This design was run with modified .lib files in place of the original ASAP7 PDK's. Gate delays, capacitances and power were changed (see the excerpt below), so these are not the results of the original ASAP7. The PDK's .lef, .gds and wire RC files are unchanged.

--- config.mk ---
export PLATFORM = asap7
export DESIGN_NAME = aes_key_sched_ctrl_flat
export DESIGN_NICKNAME = d
export VERILOG_FILES = /design/src/rtl/aes_pkg.sv /design/src/rtl/aes_key_sched_ctrl_if.sv /design/src/rtl/aes_key_round_step.sv /design/src/rtl/aes_key_sched_ctrl.sv /design/src/flat_wrapper.sv
export SDC_FILE = /design/constraint.sdc
export NUM_CORES = 2
export LEC_CHECK = 0
export BC_NLDM_LIB_FILES = /design/modified/asap7sc7p5t_AO_RVT_FF_nldm_211120.lib /design/modified/asap7sc7p5t_INVBUF_RVT_FF_nldm_220122.lib /design/modified/asap7sc7p5t_OA_RVT_FF_nldm_211120.lib /design/modified/asap7sc7p5t_SIMPLE_RVT_FF_nldm_211120.lib /design/modified/asap7sc7p5t_SEQ_RVT_FF_nldm_220123.lib
export BUFFER_PORTS_ARGS = -buffer_cell BUFx2_ASAP7_75t_R
export CORE_MARGIN = 1
export CORE_UTILIZATION = 28
export CORNER = BC
export DETAILED_ROUTE_END_ITERATION = 10
export GPL_TIMING_DRIVEN = 0
export PLACE_DENSITY = 0.54
export REMOVE_ABC_BUFFERS = 1
export SETUP_SLACK_MARGIN = 5.0
export SLEW_MARGIN = 20
export SYNTH_ARGS = -nofsm -noshare
export SYNTH_HDL_FRONTEND = slang
export SYNTH_SLANG_ARGS = --single-unit
--- constraint.sdc ---
# times in ps, capacitances in fF
create_clock -name clk -period 530 [get_ports clk]
set_clock_uncertainty 10 [all_clocks]
set_input_delay 26.5 -clock clk [delete_from_list [all_inputs] [get_ports clk]]
set_output_delay 26.5 -clock clk [all_outputs]
set_load 0.5 [all_outputs]
--- src/rtl/aes_pkg.sv ---
// ---------------------------------------------------------------------------
// aes_pkg
//   Shared constants, FSM state encoding and GF(2^8) helper for the AES-128
//   key-schedule controller and its round-step datapath.
//   Contents:
//     KEY_W      key / round-key width (128)
//     NR         number of expansion rounds (10)
//     RCON_INIT  first round constant
//     RCON_POLY  reduction byte applied when xtime overflows
//     keySchedStateT  controller states IDLE / EXPAND / FINISH
//     xtime()    multiply a byte by x in GF(2^8)
// ---------------------------------------------------------------------------
package aes_pkg;

  localparam int KEY_W = 128;
  localparam int NR    = 10;

  localparam logic [7:0] RCON_INIT = 8'h01;
  localparam logic [7:0] RCON_POLY = 8'h1B;

  typedef enum logic [1:0] {
    IDLE   = 2'd0,
    EXPAND = 2'd1,
    FINISH = 2'd2
  } keySchedStateT;

  // Doubling in GF(2^8): shift left and fold the carried-out bit back in
  // with the AES reduction polynomial.
  function automatic logic [7:0] xtime(input logic [7:0] b);
    return {b[6:0], 1'b0} ^ (b[7] ? RCON_POLY : 8'h00);
  endfunction

endpackage

--- src/rtl/aes_key_sched_ctrl_if.sv ---
// ---------------------------------------------------------------------------
// aes_key_sched_ctrl_if
//   Bundles the key-source handshake and the round-key read port of the
//   key-schedule controller.
//   Signals:
//     start       key source -> ctrl   start pulse
//     key_in      key source -> ctrl   128-bit cipher key
//     busy        ctrl -> key source   expansion in progress
//     done        ctrl -> key source   one-cycle completion pulse
//     keys_valid  ctrl -> readers      buffer holds a complete schedule
//     rd_idx      readers -> ctrl      round-key index 0..10
//     rd_key      ctrl -> readers      round key at rd_idx (0 when invalid)
//   Modports:
//     master  key source / round-key reader side
//     slave   controller side
// ---------------------------------------------------------------------------
interface aes_key_sched_ctrl_if;
  import aes_pkg::*;

  logic             start;
  logic [KEY_W-1:0] key_in;
  logic             busy;
  logic             done;
  logic             keys_valid;
  logic [3:0]       rd_idx;
  logic [KEY_W-1:0] rd_key;

  modport master (
    output start, key_in, rd_idx,
    input  busy, done, keys_valid, rd_key
  );

  modport slave (
    input  start, key_in, rd_idx,
    output busy, done, keys_valid, rd_key
  );

endinterface

--- src/rtl/aes_key_round_step.sv ---
// ---------------------------------------------------------------------------
// aes_key_round_step
//   One combinational AES-128 key-expansion step: derives round key r+1
//   from round key r and the round constant for round r+1.
//   Ports:
//     curKey  in  128  current round key, w0 = [127:96] .. w3 = [31:0]
//     rcon    in  8    round constant XORed into the top byte
//     nxtKey  out 128  next round key
// ---------------------------------------------------------------------------
module aes_key_round_step
  import aes_pkg::*;
(
  input  logic [KEY_W-1:0] curKey,
  input  logic [7:0]       rcon,
  output logic [KEY_W-1:0] nxtKey
);

  localparam logic [7:0] SBOX [0:255] = '{
    8'h63, 8'h7c, 8'h77, 8'h7b, 8'hf2, 8'h6b, 8'h6f, 8'hc5, 8'h30, 8'h01, 8'h67, 8'h2b, 8'hfe, 8'hd7, 8'hab, 8'h76,
    8'hca, 8'h82, 8'hc9, 8'h7d, 8'hfa, 8'h59, 8'h47, 8'hf0, 8'had, 8'hd4, 8'ha2, 8'haf, 8'h9c, 8'ha4, 8'h72, 8'hc0,
    8'hb7, 8'hfd, 8'h93, 8'h26, 8'h36, 8'h3f, 8'hf7, 8'hcc, 8'h34, 8'ha5, 8'he5, 8'hf1, 8'h71, 8'hd8, 8'h31, 8'h15,
    8'h04, 8'hc7, 8'h23, 8'hc3, 8'h18, 8'h96, 8'h05, 8'h9a, 8'h07, 8'h12, 8'h80, 8'he2, 8'heb, 8'h27, 8'hb2, 8'h75,
    8'h09, 8'h83, 8'h2c, 8'h1a, 8'h1b, 8'h6e, 8'h5a, 8'ha0, 8'h52, 8'h3b, 8'hd6, 8'hb3, 8'h29, 8'he3, 8'h2f, 8'h84,
    8'h53, 8'hd1, 8'h00, 8'hed, 8'h20, 8'hfc, 8'hb1, 8'h5b, 8'h6a, 8'hcb, 8'hbe, 8'h39, 8'h4a, 8'h4c, 8'h58, 8'hcf,
    8'hd0, 8'hef, 8'haa, 8'hfb, 8'h43, 8'h4d, 8'h33, 8'h85, 8'h45, 8'hf9, 8'h02, 8'h7f, 8'h50, 8'h3c, 8'h9f, 8'ha8,
    8'h51, 8'ha3, 8'h40, 8'h8f, 8'h92, 8'h9d, 8'h38, 8'hf5, 8'hbc, 8'hb6, 8'hda, 8'h21, 8'h10, 8'hff, 8'hf3, 8'hd2,
    8'hcd, 8'h0c, 8'h13, 8'hec, 8'h5f, 8'h97, 8'h44, 8'h17, 8'hc4, 8'ha7, 8'h7e, 8'h3d, 8'h64, 8'h5d, 8'h19, 8'h73,
    8'h60, 8'h81, 8'h4f, 8'hdc, 8'h22, 8'h2a, 8'h90, 8'h88, 8'h46, 8'hee, 8'hb8, 8'h14, 8'hde, 8'h5e, 8'h0b, 8'hdb,
    8'he0, 8'h32, 8'h3a, 8'h0a, 8'h49, 8'h06, 8'h24, 8'h5c, 8'hc2, 8'hd3, 8'hac, 8'h62, 8'h91, 8'h95, 8'he4, 8'h79,
    8'he7, 8'hc8, 8'h37, 8'h6d, 8'h8d, 8'hd5, 8'h4e, 8'ha9, 8'h6c, 8'h56, 8'hf4, 8'hea, 8'h65, 8'h7a, 8'hae, 8'h08,
    8'hba, 8'h78, 8'h25, 8'h2e, 8'h1c, 8'ha6, 8'hb4, 8'hc6, 8'he8, 8'hdd, 8'h74, 8'h1f, 8'h4b, 8'hbd, 8'h8b, 8'h8a,
    8'h70, 8'h3e, 8'hb5, 8'h66, 8'h48, 8'h03, 8'hf6, 8'h0e, 8'h61, 8'h35, 8'h57, 8'hb9, 8'h86, 8'hc1, 8'h1d, 8'h9e,
    8'he1, 8'hf8, 8'h98, 8'h11, 8'h69, 8'hd9, 8'h8e, 8'h94, 8'h9b, 8'h1e, 8'h87, 8'he9, 8'hce, 8'h55, 8'h28, 8'hdf,
    8'h8c, 8'ha1, 8'h89, 8'h0d, 8'hbf, 8'he6, 8'h42, 8'h68, 8'h41, 8'h99, 8'h2d, 8'h0f, 8'hb0, 8'h54, 8'hbb, 8'h16
  };

  logic [31:0] w0, w1, w2, w3;
  logic [31:0] rotWord, subWord, tempWord;
  logic [31:0] w0n, w1n, w2n, w3n;

  // RotWord moves the top byte of w3 to the bottom, SubWord runs each byte
  // through the S-box, then the round constant lands on the top byte.
  // The new words chain left to right, each folding in its neighbour.
  always_comb begin
    w0 = curKey[127:96];
    w1 = curKey[95:64];
    w2 = curKey[63:32];
    w3 = curKey[31:0];

    rotWord  = {w3[23:0], w3[31:24]};
    subWord  = {SBOX[rotWord[31:24]], SBOX[rotWord[23:16]],
                SBOX[rotWord[15:8]],  SBOX[rotWord[7:0]]};
    tempWord = subWord ^ {rcon, 24'h000000};

    w0n = w0 ^ tempWord;
    w1n = w1 ^ w0n;
    w2n = w2 ^ w1n;
    w3n = w3 ^ w2n;

    nxtKey = {w0n, w1n, w2n, w3n};
  end

endmodule

--- src/rtl/aes_key_sched_ctrl.sv ---
// ---------------------------------------------------------------------------
// aes_key_sched_ctrl
//   Iterative AES-128 key-expansion controller. On an accepted start it
//   stores the cipher key as round key 0, then produces one round key per
//   clock for rounds 1..10 into an 11-entry buffer that the round datapaths
//   read by index.
//   Ports:
//     clk    in  1   clock, rising edge
//     rst_n  in  1   asynchronous active-low reset
//     bus    slave modport of aes_key_sched_ctrl_if
//              start/key_in  : start pulse and cipher key (IDLE only)
//              busy/done     : expansion running / one-cycle completion
//              keys_valid    : complete schedule available
//              rd_idx/rd_key : combinational round-key read
// ---------------------------------------------------------------------------
module aes_key_sched_ctrl
  import aes_pkg::*;
(
  input  logic                 clk,
  input  logic                 rst_n,
  aes_key_sched_ctrl_if.slave  bus
);

  keySchedStateT    state, nextState;
  logic             busyQ, doneQ, validQ;
  logic             nextBusy, nextDone, nextValid;
  logic             acceptKey, stepEn, lastStep;

  logic [3:0]       round;
  logic [7:0]       rcon;
  logic [KEY_W-1:0] curKey;
  logic [KEY_W-1:0] stepKey;
  logic [KEY_W-1:0] keyBuf [0:NR];

  aes_key_round_step uStep (
    .curKey (curKey),
    .rcon   (rcon),
    .nxtKey (stepKey)
  );

  // State register plus the registered status flags. Done, busy and
  // keys_valid all change on the edge that writes round key 10, so done is
  // visible during the single FINISH cycle.
  always_ff @(posedge clk or negedge rst_n) begin
    if (!rst_n) begin
      state  <= IDLE;
      busyQ  <= 1'b0;
      doneQ  <= 1'b0;
      validQ <= 1'b0;
    end else begin
      state  <= nextState;
      busyQ  <= nextBusy;
      doneQ  <= nextDone;
      validQ <= nextValid;
    end
  end

  // Next-state and control decode. Start is only looked at in IDLE, so a
  // pulse during EXPAND or FINISH is simply dropped. Accepting a new key
  // invalidates the old schedule straight away.
  always_comb begin
    nextState = state;
    nextBusy  = busyQ;
    nextDone  = 1'b0;
    nextValid = validQ;
    acceptKey = 1'b0;
    stepEn    = 1'b0;
    lastStep  = 1'b0;
    case (state)
      IDLE: begin
        if (bus.start) begin
          acceptKey = 1'b1;
          nextBusy  = 1'b1;
          nextValid = 1'b0;
          nextState = EXPAND;
        end
      end
      EXPAND: begin
        stepEn = 1'b1;
        if (round == 4'(NR)) begin
          lastStep  = 1'b1;
          nextBusy  = 1'b0;
          nextDone  = 1'b1;
          nextValid = 1'b1;
          nextState = FINISH;
        end
      end
      FINISH: begin
        nextState = IDLE;
      end
      default: begin
        nextState = IDLE;
      end
    endcase
  end

  // Expansion working registers. The round counter stays at 10 after the
  // last step rather than wrapping; it is reloaded on the next accept.
  always_ff @(posedge clk or negedge rst_n) begin
    if (!rst_n) begin
      round  <= 4'd0;
      rcon   <= RCON_INIT;
      curKey <= '0;
    end else if (acceptKey) begin
      round  <= 4'd1;
      rcon   <= RCON_INIT;
      curKey <= bus.key_in;
    end else if (stepEn) begin
      rcon   <= xtime(rcon);
      curKey <= stepKey;
      if (!lastStep) begin
        round <= round + 4'd1;
      end
    end
  end

  // Round-key buffer. It carries no reset: its contents are only exposed
  // while keys_valid is high, which requires a full expansion since reset.
  always_ff @(posedge clk) begin
    if (acceptKey) begin
      keyBuf[0] <= bus.key_in;
    end else if (stepEn) begin
      keyBuf[round] <= stepKey;
    end
  end

  assign bus.busy       = busyQ;
  assign bus.done       = doneQ;
  assign bus.keys_valid = validQ;
  assign bus.rd_key     = (validQ && (bus.rd_idx <= 4'(NR))) ? keyBuf[bus.rd_idx] : '0;

endmodule

--- src/flat_wrapper.sv ---
// flat-port wrapper written by rule: the top's interface ports become plain ports
module aes_key_sched_ctrl_flat import aes_pkg::*;
  (clk, rst_n, bus_start, bus_key_in, bus_rd_idx, bus_busy, bus_done, bus_keys_valid, bus_rd_key);
  aes_key_sched_ctrl_if bus_i ();
  input  logic clk;
  input  logic rst_n;
  input wire logic [$bits(bus_i.start)-1:0] bus_start;
  input wire logic [$bits(bus_i.key_in)-1:0] bus_key_in;
  input wire logic [$bits(bus_i.rd_idx)-1:0] bus_rd_idx;
  output wire logic [$bits(bus_i.busy)-1:0] bus_busy;
  output wire logic [$bits(bus_i.done)-1:0] bus_done;
  output wire logic [$bits(bus_i.keys_valid)-1:0] bus_keys_valid;
  output wire logic [$bits(bus_i.rd_key)-1:0] bus_rd_key;
  assign bus_i.start = bus_start;
  assign bus_i.key_in = bus_key_in;
  assign bus_i.rd_idx = bus_rd_idx;
  assign bus_busy = bus_i.busy;
  assign bus_done = bus_i.done;
  assign bus_keys_valid = bus_i.keys_valid;
  assign bus_rd_key = bus_i.rd_key;
  aes_key_sched_ctrl u_core (.clk(clk), .rst_n(rst_n), .bus(bus_i));
endmodule
--- asap7_excerpts/config.mk ---
# From asap7/config.mk (excerpt)
# The design's config.mk overrides what is set with ?=.
export DONT_USE_CELLS          = *x1p*_ASAP7* *xp*_ASAP7*
export DONT_USE_CELLS          += SDF* ICG*
export MIN_ROUTING_LAYER       ?= M2
export MIN_CLK_ROUTING_LAYER   ?= M4
export MAX_ROUTING_LAYER       ?= M7
--- asap7_excerpts/tech.lef ---
# From asap7/lef/asap7_tech_1x_201209.lef (excerpt)
LAYER M2
  TYPE ROUTING ;
  DIRECTION HORIZONTAL ;
  WIDTH 0.018 ;
  PITCH 0.045 0.036 ;
END M2
LAYER M3
  TYPE ROUTING ;
  DIRECTION VERTICAL ;
  PITCH 0.036 ;
  WIDTH 0.018 ;
END M3
LAYER M4
  TYPE ROUTING ;
  DIRECTION HORIZONTAL ;
  PITCH 0.048 ;
  WIDTH 0.024 ;
END M4
LAYER M5
  TYPE ROUTING ;
  DIRECTION VERTICAL ;
  PITCH 0.048 ;
  WIDTH 0.024 ;
END M5
LAYER M6
  TYPE ROUTING ;
  DIRECTION HORIZONTAL ;
  PITCH 0.064 ;
  WIDTH 0.032 ;
END M6
LAYER M7
  TYPE ROUTING ;
  DIRECTION VERTICAL ;
  PITCH 0.064 ;
  WIDTH 0.032 ;
  TYPE ROUTING ;
  DIRECTION VERTICAL ;
END M7
# From asap7/lef/asap7sc7p5t_28_R_1x_220121a.lef (excerpt)
SITE asap7sc7p5t
  CLASS CORE ;
  SIZE 0.054 BY 0.270 ;
END asap7sc7p5t
--- asap7_excerpts/setRC.tcl ---
# From asap7/setRC.tcl (excerpt)
# Resistance in kohm and capacitance in fF, per um of wire. Final timing uses extracted values instead.
set_layer_rc -layer M2 -resistance 4.62311E-02 -capacitance 1.84542E-01
set_layer_rc -layer M3 -resistance 3.63251E-02 -capacitance 1.53955E-01
set_layer_rc -layer M4 -resistance 2.03083E-02 -capacitance 1.89434E-01
set_layer_rc -layer M5 -resistance 1.93005E-02 -capacitance 1.71593E-01
set_layer_rc -layer M6 -resistance 1.18619E-02 -capacitance 1.76146E-01
set_layer_rc -layer M7 -resistance 1.25311E-02 -capacitance 1.47030E-01
set_wire_rc -signal -resistance 3.23151E-02 -capacitance 1.73323E-01
set_wire_rc -clock -resistance 5.13971E-02 -capacitance 1.44549E-01
--- asap7_excerpts/modified/cells.lib ---
/* modified .lib (not the original values) */
/* An excerpt, not the whole library; the values are the modified ones that the flow read. It holds,
   for a selection of cell families, the type with the most instances after synthesis. Some cells of
   the worst setup path after synthesis are included. Delay tables are given for some arcs of that
   path, cut to the rows and columns near its slews and loads. Further tables are examples, with
   their first few index points only. All files have the units and conditions of the first. Other
   cells, attributes and tables are omitted. */
/* /design/modified/asap7sc7p5t_AO_RVT_FF_nldm_211120.lib (modified) */
library (asap7sc7p5t_AO_RVT_FF_nldm_211120) {
  delay_model : table_lookup;
  capacitive_load_unit (1,ff);
  leakage_power_unit : "1pW";
  time_unit : "1ps";
  voltage_unit : "1V";
  nom_voltage : 0.77;
  lu_table_template (delay_template_7x7_x1) {
    variable_1 : input_net_transition;
    variable_2 : total_output_net_capacitance;
  }
  power_lut_template (power_template_7x7_x1) {
    variable_1 : input_transition_time;
    variable_2 : total_output_net_capacitance;
  }
  cell (AO21x1_ASAP7_75t_R) {
    area : 0.08748;
    leakage_power () {
      value : 80.3748;
    }
    pin (Y) {
      direction : output;
      function : "(A1 * A2) + (B)";
      internal_power () {
        related_pin : "B";
        when : "(!A1 * !A2)";
        rise_power (power_template_7x7_x1) {
          index_1 ("5, 10");
          index_2 ("0.72, 1.44");
          values ( \
            "0.124563, 0.130423", \
            "0.118582, 0.123404" \
          );
        }
      }
    }
    pin (A1) {
      direction : input;
      capacitance : 0.551807;
      rise_capacitance : 0.551807;
      fall_capacitance : 0.544321;
    }
    pin (A2) {
      direction : input;
      capacitance : 0.564414;
      rise_capacitance : 0.564414;
      fall_capacitance : 0.564261;
    }
    pin (B) {
      direction : input;
      capacitance : 0.564672;
      rise_capacitance : 0.557868;
      fall_capacitance : 0.564672;
    }
  }
  cell (AO31x2_ASAP7_75t_R) {
    area : 0.23328;
    pin (Y) {
      direction : output;
      function : "(A1 * A2 * A3) + (B)";
      timing () {
        related_pin : "A1";
        timing_sense : positive_unate;
        timing_type : combinational;
        cell_rise (delay_template_7x7_x1) {
          index_1 ("10, 20, 40");
          index_2 ("1.44, 2.88, 5.76");
          values ( \
            "20.7841, 23.9502, 29.3074", \
            "23.8611, 27.0299, 32.4664", \
            "28.2615, 31.4767, 37.0054" \
          );
        }
      }
    }
    pin (A1) {
      direction : input;
      capacitance : 1.10058;
      rise_capacitance : 1.08601;
      fall_capacitance : 1.10058;
    }
    pin (A2) {
      direction : input;
      capacitance : 1.03033;
      rise_capacitance : 1.03033;
      fall_capacitance : 1.02887;
    }
    pin (A3) {
      direction : input;
      capacitance : 1.02136;
      rise_capacitance : 1.02136;
      fall_capacitance : 1.01997;
    }
    pin (B) {
      direction : input;
      capacitance : 0.886414;
      rise_capacitance : 0.886414;
      fall_capacitance : 0.885808;
    }
  }
}
/* /design/modified/asap7sc7p5t_INVBUF_RVT_FF_nldm_220122.lib (modified) */
library (asap7sc7p5t_INVBUF_RVT_FF_nldm_211120) {
  lu_table_template (delay_template_7x7_x1) {
    variable_1 : input_net_transition;
    variable_2 : total_output_net_capacitance;
  }
  cell (BUFx2_ASAP7_75t_R) {
    area : 0.0729;
    leakage_power () {
      value : 72.1922;
    }
    pin (Y) {
      direction : output;
      function : "A";
      timing () {
        related_pin : "A";
        timing_sense : positive_unate;
        timing_type : combinational;
        cell_rise (delay_template_7x7_x1) {
          index_1 ("10, 20, 40, 80");
          index_2 ("2.88, 5.76, 11.52");
          values ( \
            "18.5169, 23.0719, 31.684", \
            "21.5342, 26.0777, 34.6885", \
            "25.7342, 30.2927, 38.9856", \
            "31.1927, 35.8577, 44.4862" \
          );
        }
      }
    }
    pin (A) {
      direction : input;
      capacitance : 0.386618;
      rise_capacitance : 0.386618;
      fall_capacitance : 0.386393;
    }
  }
  cell (INVx1_ASAP7_75t_R) {
    area : 0.04374;
    leakage_power () {
      value : 38.4871;
    }
    pin (Y) {
      direction : output;
      function : "!A";
    }
    pin (A) {
      direction : input;
      capacitance : 0.512787;
      rise_capacitance : 0.512759;
      fall_capacitance : 0.512787;
    }
  }
  cell (INVx2_ASAP7_75t_R) {
    area : 0.05832;
    pin (Y) {
      direction : output;
      function : "!A";
      timing () {
        related_pin : "A";
        timing_sense : negative_unate;
        timing_type : combinational;
        cell_rise (delay_template_7x7_x1) {
          index_1 ("20, 40, 80");
          index_2 ("1.44, 2.88, 5.76");
          values ( \
            "11.6451, 15.8807, 22.3328", \
            "15.479, 21.0811, 29.8357", \
            "20.7869, 28.4315, 40.0907" \
          );
        }
      }
    }
    pin (A) {
      direction : input;
      capacitance : 0.990337;
      rise_capacitance : 0.989618;
      fall_capacitance : 0.990337;
    }
  }
}
/* /design/modified/asap7sc7p5t_OA_RVT_FF_nldm_211120.lib (modified) */
library (asap7sc7p5t_OA_RVT_FF_nldm_211120) {
  lu_table_template (delay_template_7x7_x1) {
    variable_1 : input_net_transition;
    variable_2 : total_output_net_capacitance;
  }
  power_lut_template (power_template_7x7_x1) {
    variable_1 : input_transition_time;
    variable_2 : total_output_net_capacitance;
  }
  cell (OA21x2_ASAP7_75t_R) {
    area : 0.10206;
    leakage_power () {
      value : 93.5305;
    }
    pin (Y) {
      direction : output;
      function : "(A1 * B) + (A2 * B)";
      timing () {
        related_pin : "A1";
        timing_sense : positive_unate;
        timing_type : combinational;
        cell_rise (delay_template_7x7_x1) {
          index_1 ("10, 20");
          index_2 ("1.44, 2.88");
          values ( \
            "14.3213, 16.441", \
            "16.6677, 18.7656" \
          );
        }
      }
      internal_power () {
        related_pin : "B";
        when : "(!A1 * A2)";
        rise_power (power_template_7x7_x1) {
          index_1 ("5, 10");
          index_2 ("1.44, 2.88");
          values ( \
            "0.216678, 0.226705", \
            "0.21079, 0.220152" \
          );
        }
      }
    }
    pin (A1) {
      direction : input;
      capacitance : 0.568888;
      rise_capacitance : 0.56131;
      fall_capacitance : 0.568888;
    }
    pin (A2) {
      direction : input;
      capacitance : 0.596611;
      rise_capacitance : 0.596611;
      fall_capacitance : 0.596547;
    }
    pin (B) {
      direction : input;
      capacitance : 0.585415;
      rise_capacitance : 0.585415;
      fall_capacitance : 0.578912;
    }
  }
}
/* /design/modified/asap7sc7p5t_SIMPLE_RVT_FF_nldm_211120.lib (modified) */
library (asap7sc7p5t_SIMPLE_RVT_FF_nldm_250407) {
  lu_table_template (delay_template_7x7) {
    variable_1 : input_net_transition;
    variable_2 : total_output_net_capacitance;
  }
  cell (AND2x2_ASAP7_75t_R) {
    area : 0.08748;
    cell_leakage_power : 116.979;
    leakage_power () {
      value : 116.979;
    }
    pin (Y) {
      direction : output;
      function : "(A * B)";
    }
    pin (A) {
      direction : input;
      capacitance : 0.446766;
      rise_capacitance : 0.446766;
      fall_capacitance : 0.437846;
    }
    pin (B) {
      direction : input;
      capacitance : 0.455839;
      rise_capacitance : 0.45515;
      fall_capacitance : 0.455839;
    }
  }
  cell (AND4x1_ASAP7_75t_R) {
    area : 0.10206;
    pin (Y) {
      direction : output;
      function : "(A * B * C * D)";
      timing () {
        related_pin : "C";
        timing_sense : positive_unate;
        timing_type : combinational;
        cell_rise (delay_template_7x7) {
          index_1 ("5, 10, 20");
          index_2 ("2.88, 5.76");
          values ( \
            "38.2235, 49.2976", \
            "39.206, 50.2902", \
            "41.0878, 52.1837" \
          );
        }
      }
    }
    pin (A) {
      direction : input;
      capacitance : 0.519496;
      rise_capacitance : 0.518547;
      fall_capacitance : 0.519496;
    }
    pin (B) {
      direction : input;
      capacitance : 0.484949;
      rise_capacitance : 0.484949;
      fall_capacitance : 0.47662;
    }
    pin (C) {
      direction : input;
      capacitance : 0.483568;
      rise_capacitance : 0.483568;
      fall_capacitance : 0.474499;
    }
    pin (D) {
      direction : input;
      capacitance : 0.497744;
      rise_capacitance : 0.497744;
      fall_capacitance : 0.4881;
    }
  }
  cell (MAJx2_ASAP7_75t_R) {
    area : 0.13122;
    cell_leakage_power : 213.137;
    leakage_power () {
      value : 213.137;
    }
    pin (Y) {
      direction : output;
      function : "(A * B) + (A * C) + (B * C)";
      timing () {
        related_pin : "A";
        timing_sense : positive_unate;
        timing_type : combinational;
        cell_rise (delay_template_7x7) {
          index_1 ("5, 10");
          index_2 ("1.44, 2.88, 5.76");
          values ( \
            "23.779, 27.458, 33.7516", \
            "25.8457, 29.519, 35.7972" \
          );
        }
      }
    }
    pin (A) {
      direction : input;
      capacitance : 0.567677;
      rise_capacitance : 0.567677;
      fall_capacitance : 0.567413;
    }
    pin (B) {
      direction : input;
      capacitance : 1.0756;
      rise_capacitance : 1.0661;
      fall_capacitance : 1.0756;
    }
    pin (C) {
      direction : input;
      capacitance : 0.926272;
      rise_capacitance : 0.924079;
      fall_capacitance : 0.926272;
    }
  }
  cell (NAND2x1_ASAP7_75t_R) {
    area : 0.08748;
    cell_leakage_power : 108.804;
    leakage_power () {
      value : 108.804;
    }
    pin (Y) {
      direction : output;
      function : "(!A) + (!B)";
      timing () {
        related_pin : "A";
        timing_sense : negative_unate;
        timing_type : combinational;
        cell_rise (delay_template_7x7) {
          index_1 ("5, 10, 20");
          index_2 ("0.72, 1.44, 2.88");
          values ( \
            "6.51415, 8.19605, 11.4654", \
            "7.89094, 9.58289, 12.8745", \
            "10.3272, 12.3404, 15.7618" \
          );
        }
      }
    }
    pin (A) {
      direction : input;
      capacitance : 0.841604;
      rise_capacitance : 0.841604;
      fall_capacitance : 0.815342;
    }
    pin (B) {
      direction : input;
      capacitance : 0.842829;
      rise_capacitance : 0.841573;
      fall_capacitance : 0.842829;
    }
  }
  cell (NOR2x1_ASAP7_75t_R) {
    area : 0.08748;
    cell_leakage_power : 51.8364;
    leakage_power () {
      value : 51.8364;
    }
    pin (Y) {
      direction : output;
      function : "(!A * !B)";
      timing () {
        related_pin : "A";
        timing_sense : negative_unate;
        timing_type : combinational;
        cell_rise (delay_template_7x7) {
          index_1 ("5, 10");
          index_2 ("0.72, 1.44");
          values ( \
            "5.4229, 6.93272", \
            "6.39697, 7.95498" \
          );
        }
      }
    }
    pin (A) {
      direction : input;
      capacitance : 1.06765;
      rise_capacitance : 1.0317;
      fall_capacitance : 1.06765;
    }
    pin (B) {
      direction : input;
      capacitance : 1.08211;
      rise_capacitance : 1.08211;
      fall_capacitance : 1.08019;
    }
  }
  cell (OR3x1_ASAP7_75t_R) {
    area : 0.08748;
    cell_leakage_power : 73.5348;
    leakage_power () {
      value : 73.5348;
    }
    pin (Y) {
      direction : output;
      function : "(A) + (B) + (C)";
      timing () {
        related_pin : "A";
        timing_sense : positive_unate;
        timing_type : combinational;
        cell_rise (delay_template_7x7) {
          index_1 ("5, 10");
          index_2 ("0.72, 1.44");
          values ( \
            "7.98842, 9.65288", \
            "9.11376, 10.7803" \
          );
        }
      }
    }
    pin (A) {
      direction : input;
      capacitance : 0.594862;
      rise_capacitance : 0.594862;
      fall_capacitance : 0.593745;
    }
    pin (B) {
      direction : input;
      capacitance : 0.558;
      rise_capacitance : 0.547329;
      fall_capacitance : 0.558;
    }
    pin (C) {
      direction : input;
      capacitance : 0.588104;
      rise_capacitance : 0.576178;
      fall_capacitance : 0.588104;
    }
  }
  cell (TIEHIx1_ASAP7_75t_R) {
    area : 0.04374;
    cell_leakage_power : 1.22808;
    leakage_power () {
      value : 1.22808;
    }
    pin (H) {
      direction : output;
      function : "1";
    }
  }
  cell (XNOR2x2_ASAP7_75t_R) {
    area : 0.16038;
    cell_leakage_power : 155.909;
    leakage_power () {
      value : 155.909;
    }
    pin (Y) {
      direction : output;
      function : "(A * B) + (!A * !B)";
      timing () {
        related_pin : "B";
        timing_sense : non_unate;
        timing_type : combinational;
        cell_rise (delay_template_7x7) {
          index_1 ("5, 10, 20");
          index_2 ("1.44, 2.88, 5.76, 11.52");
          values ( \
            "29.001, 32.2515, 38.0602, 49.1259", \
            "31.0996, 34.3402, 40.1558, 51.223", \
            "34.8667, 38.1052, 43.9253, 54.9939" \
          );
        }
      }
    }
    pin (A) {
      direction : input;
      capacitance : 0.703456;
      rise_capacitance : 0.69929;
      fall_capacitance : 0.703456;
    }
    pin (B) {
      direction : input;
      capacitance : 0.659321;
      rise_capacitance : 0.659321;
      fall_capacitance : 0.596841;
    }
  }
}
/* /design/modified/asap7sc7p5t_SEQ_RVT_FF_nldm_220123.lib (modified) */
library (asap7sc7p5t_SEQ_RVT_FF_nldm_220123) {
  lu_table_template (delay_template_7x7) {
    variable_1 : input_net_transition;
    variable_2 : total_output_net_capacitance;
  }
  power_lut_template (passive_power_template_7x1) {
    variable_1 : input_transition_time;
  }
  cell (DFFASRHQNx1_ASAP7_75t_R) {
    area : 0.37908;
    pin (QN) {
      direction : output;
      function : "IQN";
      timing () {
        related_pin : "CLK";
        timing_sense : non_unate;
        timing_type : rising_edge;
        cell_fall (delay_template_7x7) {
          index_1 ("5, 10");
          index_2 ("1.44, 2.88, 5.76");
          values ( \
            "55.8082, 64.5241, 77.8181", \
            "57.9295, 66.6464, 79.9364" \
          );
        }
      }
    }
    pin (CLK) {
      direction : input;
      capacitance : 0.327049;
      rise_capacitance : 0.327049;
      fall_capacitance : 0.326923;
    }
    pin (D) {
      direction : input;
      capacitance : 0.405229;
      rise_capacitance : 0.405229;
      fall_capacitance : 0.403332;
    }
    pin (RESETN) {
      direction : input;
      capacitance : 0.521891;
      rise_capacitance : 0.521891;
      fall_capacitance : 0.520197;
    }
    pin (SETN) {
      direction : input;
      capacitance : 0.756899;
      rise_capacitance : 0.755371;
      fall_capacitance : 0.756899;
    }
    ff (IQN,IQNN) {
      clear : "!SETN";
      clocked_on : "CLK";
      next_state : "!D";
      preset : "!RESETN";
    }
  }
  cell (DFFHQNx1_ASAP7_75t_R) {
    area : 0.2916;
    leakage_power () {
      value : 213.991;
    }
    pin (QN) {
      direction : output;
      function : "IQN";
    }
    pin (CLK) {
      direction : input;
      capacitance : 0.339307;
      rise_capacitance : 0.336342;
      fall_capacitance : 0.339307;
      internal_power () {
        when : "(!D * !QN)";
        fall_power (passive_power_template_7x1) {
          index_1 ("5, 10");
          values ( \
            "0.70074, 0.695084" \
          );
        }
      }
    }
    pin (D) {
      direction : input;
      capacitance : 0.403878;
      rise_capacitance : 0.403878;
      fall_capacitance : 0.402516;
    }
    ff (IQN,IQNN) {
      clocked_on : "CLK";
      next_state : "!D";
    }
  }
}
The following results are with the modified .lib, not the original.
* Cells and area after synthesis, for the excerpt's cell types
** Instances and area
- AO21x1 :: count 1657, area of all instances 144.954 µm²
- DFFHQNx1 :: count 1408, area of all instances 410.573 µm²
- NAND2x1 :: count 1148, area of all instances 100.427 µm²
- OA21x2 :: count 1005, area of all instances 102.570 µm²
- BUFx2 :: count 990, area of all instances 72.171 µm²
- NOR2x1 :: count 718, area of all instances 62.811 µm²
- AND2x2 :: count 588, area of all instances 51.438 µm²
- INVx1 :: count 536, area of all instances 23.445 µm²
- OR3x1 :: count 341, area of all instances 29.831 µm²
- DFFASRHQNx1 :: count 145, area of all instances 54.967 µm²
- XNOR2x2 :: count 144, area of all instances 23.095 µm²
- AND4x1 :: count 56, area of all instances 5.715 µm²
- AO31x2 :: count 14, area of all instances 3.266 µm²
- INVx2 :: count 10, area of all instances 0.583 µm²
- MAJx2 :: count 7, area of all instances 0.919 µm²
- TIEHIx1 :: count 1, area of all instances 0.044 µm²
- types not in the excerpt (39) :: count 2275, area of all instances 273.302 µm²
- all cells :: count 11043, area of all instances 1360.110 µm²

* Slew, load and delay along the worst setup path after synthesis
OpenSTA, ideal clock, no wires.
** Start of the path
- Path kind :: reg2reg
- Clock arrival at the launching flip-flop :: 0.0 ps
** Arc by arc
- DFFASRHQNx1 :: timing arc CLK to QN, edge in and out rise to fall, slew at the input 0.0 ps, fanout 4, output load 2.99 fF, arc delay 62.9 ps, output arrival 62.9 ps
- INVx2 :: timing arc A to Y, edge in and out fall to rise, slew at the input 37.8 ps, fanout 6, output load 4.21 fF, arc delay 24.4 ps, output arrival 87.3 ps
- BUFx2 :: timing arc A to Y, edge in and out rise to rise, slew at the input 30.0 ps, fanout 10, output load 5.69 fF, arc delay 28.1 ps, output arrival 115.4 ps
- BUFx2 :: timing arc A to Y, edge in and out rise to rise, slew at the input 22.4 ps, fanout 10, output load 6.02 fF, arc delay 27.0 ps, output arrival 142.4 ps
- AO211x2 :: timing arc A2 to Y, edge in and out rise to rise, slew at the input 23.3 ps, fanout 2, output load 1.64 fF, arc delay 29.8 ps, output arrival 172.2 ps
- AO21x1 :: timing arc A1 to Y, edge in and out rise to rise, slew at the input 12.7 ps, fanout 1, output load 1.09 fF, arc delay 18.3 ps, output arrival 190.5 ps
- AO31x2 :: timing arc A1 to Y, edge in and out rise to rise, slew at the input 12.3 ps, fanout 1, output load 1.02 fF, arc delay 20.6 ps, output arrival 211.0 ps
- AO31x2 :: timing arc A3 to Y, edge in and out rise to rise, slew at the input 10.9 ps, fanout 1, output load 0.48 fF, arc delay 18.6 ps, output arrival 229.7 ps
- AND4x1 :: timing arc C to Y, edge in and out rise to rise, slew at the input 8.7 ps, fanout 4, output load 2.97 fF, arc delay 39.3 ps, output arrival 269.0 ps
- AND2x4 :: timing arc B to Y, edge in and out rise to rise, slew at the input 31.0 ps, fanout 5, output load 3.37 fF, arc delay 26.9 ps, output arrival 295.8 ps
- XNOR2x2 :: timing arc B to Y, edge in and out rise to rise, slew at the input 12.7 ps, fanout 5, output load 3.12 fF, arc delay 35.8 ps, output arrival 331.7 ps
- AND2x4 :: timing arc B to Y, edge in and out rise to rise, slew at the input 20.5 ps, fanout 7, output load 4.01 fF, arc delay 25.3 ps, output arrival 356.9 ps
- OA21x2 :: timing arc A1 to Y, edge in and out rise to rise, slew at the input 13.5 ps, fanout 1, output load 0.40 fF, arc delay 13.6 ps, output arrival 370.6 ps
** At the end point
- Arrival time :: 370.6 ps
- Data required time :: 499.5 ps
- Slack :: 128.9 ps

The following results are with the modified .lib, not the original.
==> summary.md <==
| Metric | Value |
|---|---|
| Final WL | `around 46 mm` |
| Iteration-0 DRC count of the detailed router | `2753` |
| DR vias/cell | `~8.8` |
| Fmax achieved | `1.750 GHz` |
| Synth warn | `1` |
| H-tree Lvls | `3` |
| Total grt overflow | `0` |
| RR Startpoint | `u_core.curKey[10]` |
| Gpl congestion | `0.5748` |
| CTS tree | `done` |
| Crit end category | `primary output` |
| Slew @ Worst Pin | `about 320 ps` |
| All-layer global routing usage | `around a tenth` |
| Area delta synth->final | `13.65%` |
| CP cell instances | `BUFx12f, BUFx16f, BUFx16f, BUFx16f, AND2x4, AO21x1, NAND2x1, OA211x2, OA21x2, BUFx2` |
| Hold depth | `7` |
| Worst hold start | `bus_key_in[24]` |
| Count of different cell masters after synthesis | `55` |
| Dpl hpwl | `between 20 and 30 mm` |
| Die width | `between 70 and 80 um` |
| Top FF cell, synth | `DFFHQNx1` |
| Vias in the first global route | `approximately 93k` |
| Post-Syn Area | `around 0.0014 mm2` |
| Number of I/O pins | `266` |
| DRT Pass-1 Iters | `4` |
| Failing checks | `negative setup slack` |
| Placed insts | `~11k` |
| Chip height | `between 70 and 80 um` |
| Cell mode on critical path | `BUFx16f` |
| Tcrit/Tclk final | `107.8%` |
| M3 Use GR | `a little over a fifth` |
| Post-Route Utilization | `between 30% and 40%` |
| Crit path kind | `in -> out` |
| DIE AREA | `about 0.0051 mm2` |
| Slew Viols, Final | `0` |
| Seq/Total Area, Yosys | `roughly 34%` |
| Fin cells | `about 13k` |
| Synth Area per Inst | `between 0.1 and 0.15 um2` |
| Wire per inst | `roughly 3.7 um` |
| Slew HR | `0.5474%` |
| IO buf count | `approximately 270` |
| Crit path DAT | `between 500 and 600 ps` |
| Starting density of the core | `between 20% and 30%` |
| Clk slew on worst S/H paths | `12 ps` |
| CP bufs+invs | `5` |
| WP data required | `494 ps` |
| Mapped Cells | `roughly 11k` |
| CTS Root Cell | `BUFx16f` |
| Startpoint types | `input pin` |
| Seq cells post-synth | `approximately 1.6k` |
| Via count | `approximately 110k` |
| Flop-to-flop setup slack | `approximately 9 ps` |
| Hold Path End | `u_core.curKey[24]` |
| # Max-Cap Violations | `0` |
| NumNets Final | `about 12k` |
| Commonest non-fill, non-tap cell in the layout | `AO21x1` |
| Std-Cell Core Area | `0.004834 mm2` |
| Detail Route M4 WL | `around 4.2 mm` |
| Rows | `between 200 and 300` |
| Most frequent cells in the layout | `1651 x AO21x1, 1408 x DFFHQNx1, 1157 x BUFx2, 1138 x NAND2x1, 1005 x OA21x2` |
| Diodes inserted | `0` |
| Drt drc | `0` |
| Synth async-reset ratio | `about a tenth` |
| Busiest metal layer after global routing | `M2` |
| Worst min-delay path class | `in -> reg` |
| R2R depth | `14` |
| WL M2 | `between 15 and 20 mm` |
| Total length of routed M3 wires | `between 20 and 25 mm` |
| Cell family with most CP delay | `buffers and inverters` |
| Share of post-route cells with drive strength above 1 | `39.21%` |
| Clock buffer depth | `3` |
| RSZ-0062 raised after global routing | `no` |
| Cell with the largest stage delay on the worst path | `BUFx16f` |
| Final worst slack | `-41.30 ps` |
| Reg2reg end | `u_core.keyBuf[0][52]` |
| Status | `finished with violations` |
| Hold Vio Cnt, Final | `0` |
| Largest net degree at the start of global routing | `110` |
| Final min period | `around 570 ps` |
| Worst-Skew Late Latency | `98 ps` |
| M4 Usage GRT | `just under 2%` |
| M2 Use GR | `between 20% and 30%` |
| Num CTS Buffers | `between 90 and 100` |
| Clock sink count | `1553` |
| First-pass GRT wire length | `between 60 and 70 mm` |
| Max Fanout on Critical Path | `95` |
| Antenna-violating nets left | `0` |
| # setup viols final | `31` |
| Largest stage delay on the critical path | `about 58 ps` |
layer usage:
metal	up-vias	share of wire, %
M4	642	9.2
M5	8	2.5
M6	2	0.0043
M3	6951	50
M1	39440	-
M7	-	0.0043
M2	63830	38
worst register-to-register path: stages (launching register included):
cell         delay [ps]
DFFASRHQNx1          67
BUFx16f              26
BUFx12f              46
INVx3                33
BUFx16f              29
AND2x2               45
AO21x1               25
AOI211x1             19
OA31x2               18
AO32x2               44
XNOR2x1              34
BUFx3                23
XNOR2x2              44
NAND2x2              15
AO22x1               27
logic make-up after synthesis:
group                    after synthesis  synth area share (%)
XOR/XNOR                             214                 2.565
AO/OA/AOI/OAI                       4191                 32.74
other                                  1              0.003216
AND/OR/NAND/NOR                     3374                 22.07
adder cells (fa/ha/maj)                7               0.06753
buffers and inverters               1703                 8.328
flip-flops                          1553                 34.23
what timing repair did:
action                     4_1_cts  5_1_grt
pin swaps                       10       13
hold endpoints to repair       943        0
resized for setup               56       24
setup buffers                   47       32
setup endpoints to repair     1491      367
cloned                          12       15
hold buffers                   886        0
stage by stage:
stage	setup WS (ps)	hold slack, ps	area, um2	setup TNS [ps]
final	-41.30	15.97	1546	-500.9
after global routing	2.272	5.655	1546	0
after CTS	5.782	0.1575	1540	0
after detailed placement	-308.1	21.13	1416	-119163
after global placement	-7146	31.22	1319	-2604120
after floorplan	-1062	-19.09	1278	-718263
worst max-delay path by stage:
stage,from,to,slack [ps],cells after the start
detailed placement,u_core.state[0],u_core.keyBuf[10][4],-308,15
global route,bus_rd_idx[0],bus_rd_key[125],2,12
CTS,u_core.curKey[9],u_core.keyBuf[7][116],6,14
floorplan,u_core.state[1],u_core.keyBuf[10][4],-1062,6
finish,bus_rd_idx[0],bus_rd_key[74],-41,10
global placement,bus_rd_idx[1],bus_rd_key[12],-7146,7
final cells by class:
cell class	count	area [um2]
Clock inverter	47	5.234
Timing Repair Buffer	1596	189.4
Clock buffer	127	45.94
Tie cell	145	6.342
Fill cell	21760	3288
Timing Repair inverter	2	0.2333
Multi-Input combinational cell	7790	784.2
Sequential cell	1553	465.5
Tap cell	773	22.54
Inverter	552	26.33
Yosys cell counts, types with 121 or more instances:
cell type	number	area, um2
AND2x2	588	51.44
AND3x1	220	19.25
AO21x1	1657	145.0
AO221x1	169	24.64
BUFx2	990	72.17
DFFASRHQNx1	145	54.97
DFFHQNx1	1408	410.6
INVx1	536	23.44
NAND2x1	1148	100.4
NOR2x1	718	62.81
OA211x2	691	80.60
OA21x2	1005	102.6
OAI21x1	121	14.11
OR2x2	185	16.18
OR3x1	341	29.83
XNOR2x2	144	23.09
registers in the layout, indices dropped and copies added (netlist names):
register,cells
u_core.bus.busy,1
u_core.bus.done,1
u_core.rcon,8
u_core.curKey,128
u_core.state,2
u_core.bus.keys_valid,1
u_core.round,4
u_core.keyBuf,1408
Power is not shown: default switching activity piles up to over one toggle a cycle in this logic, so the estimate is an artifact.
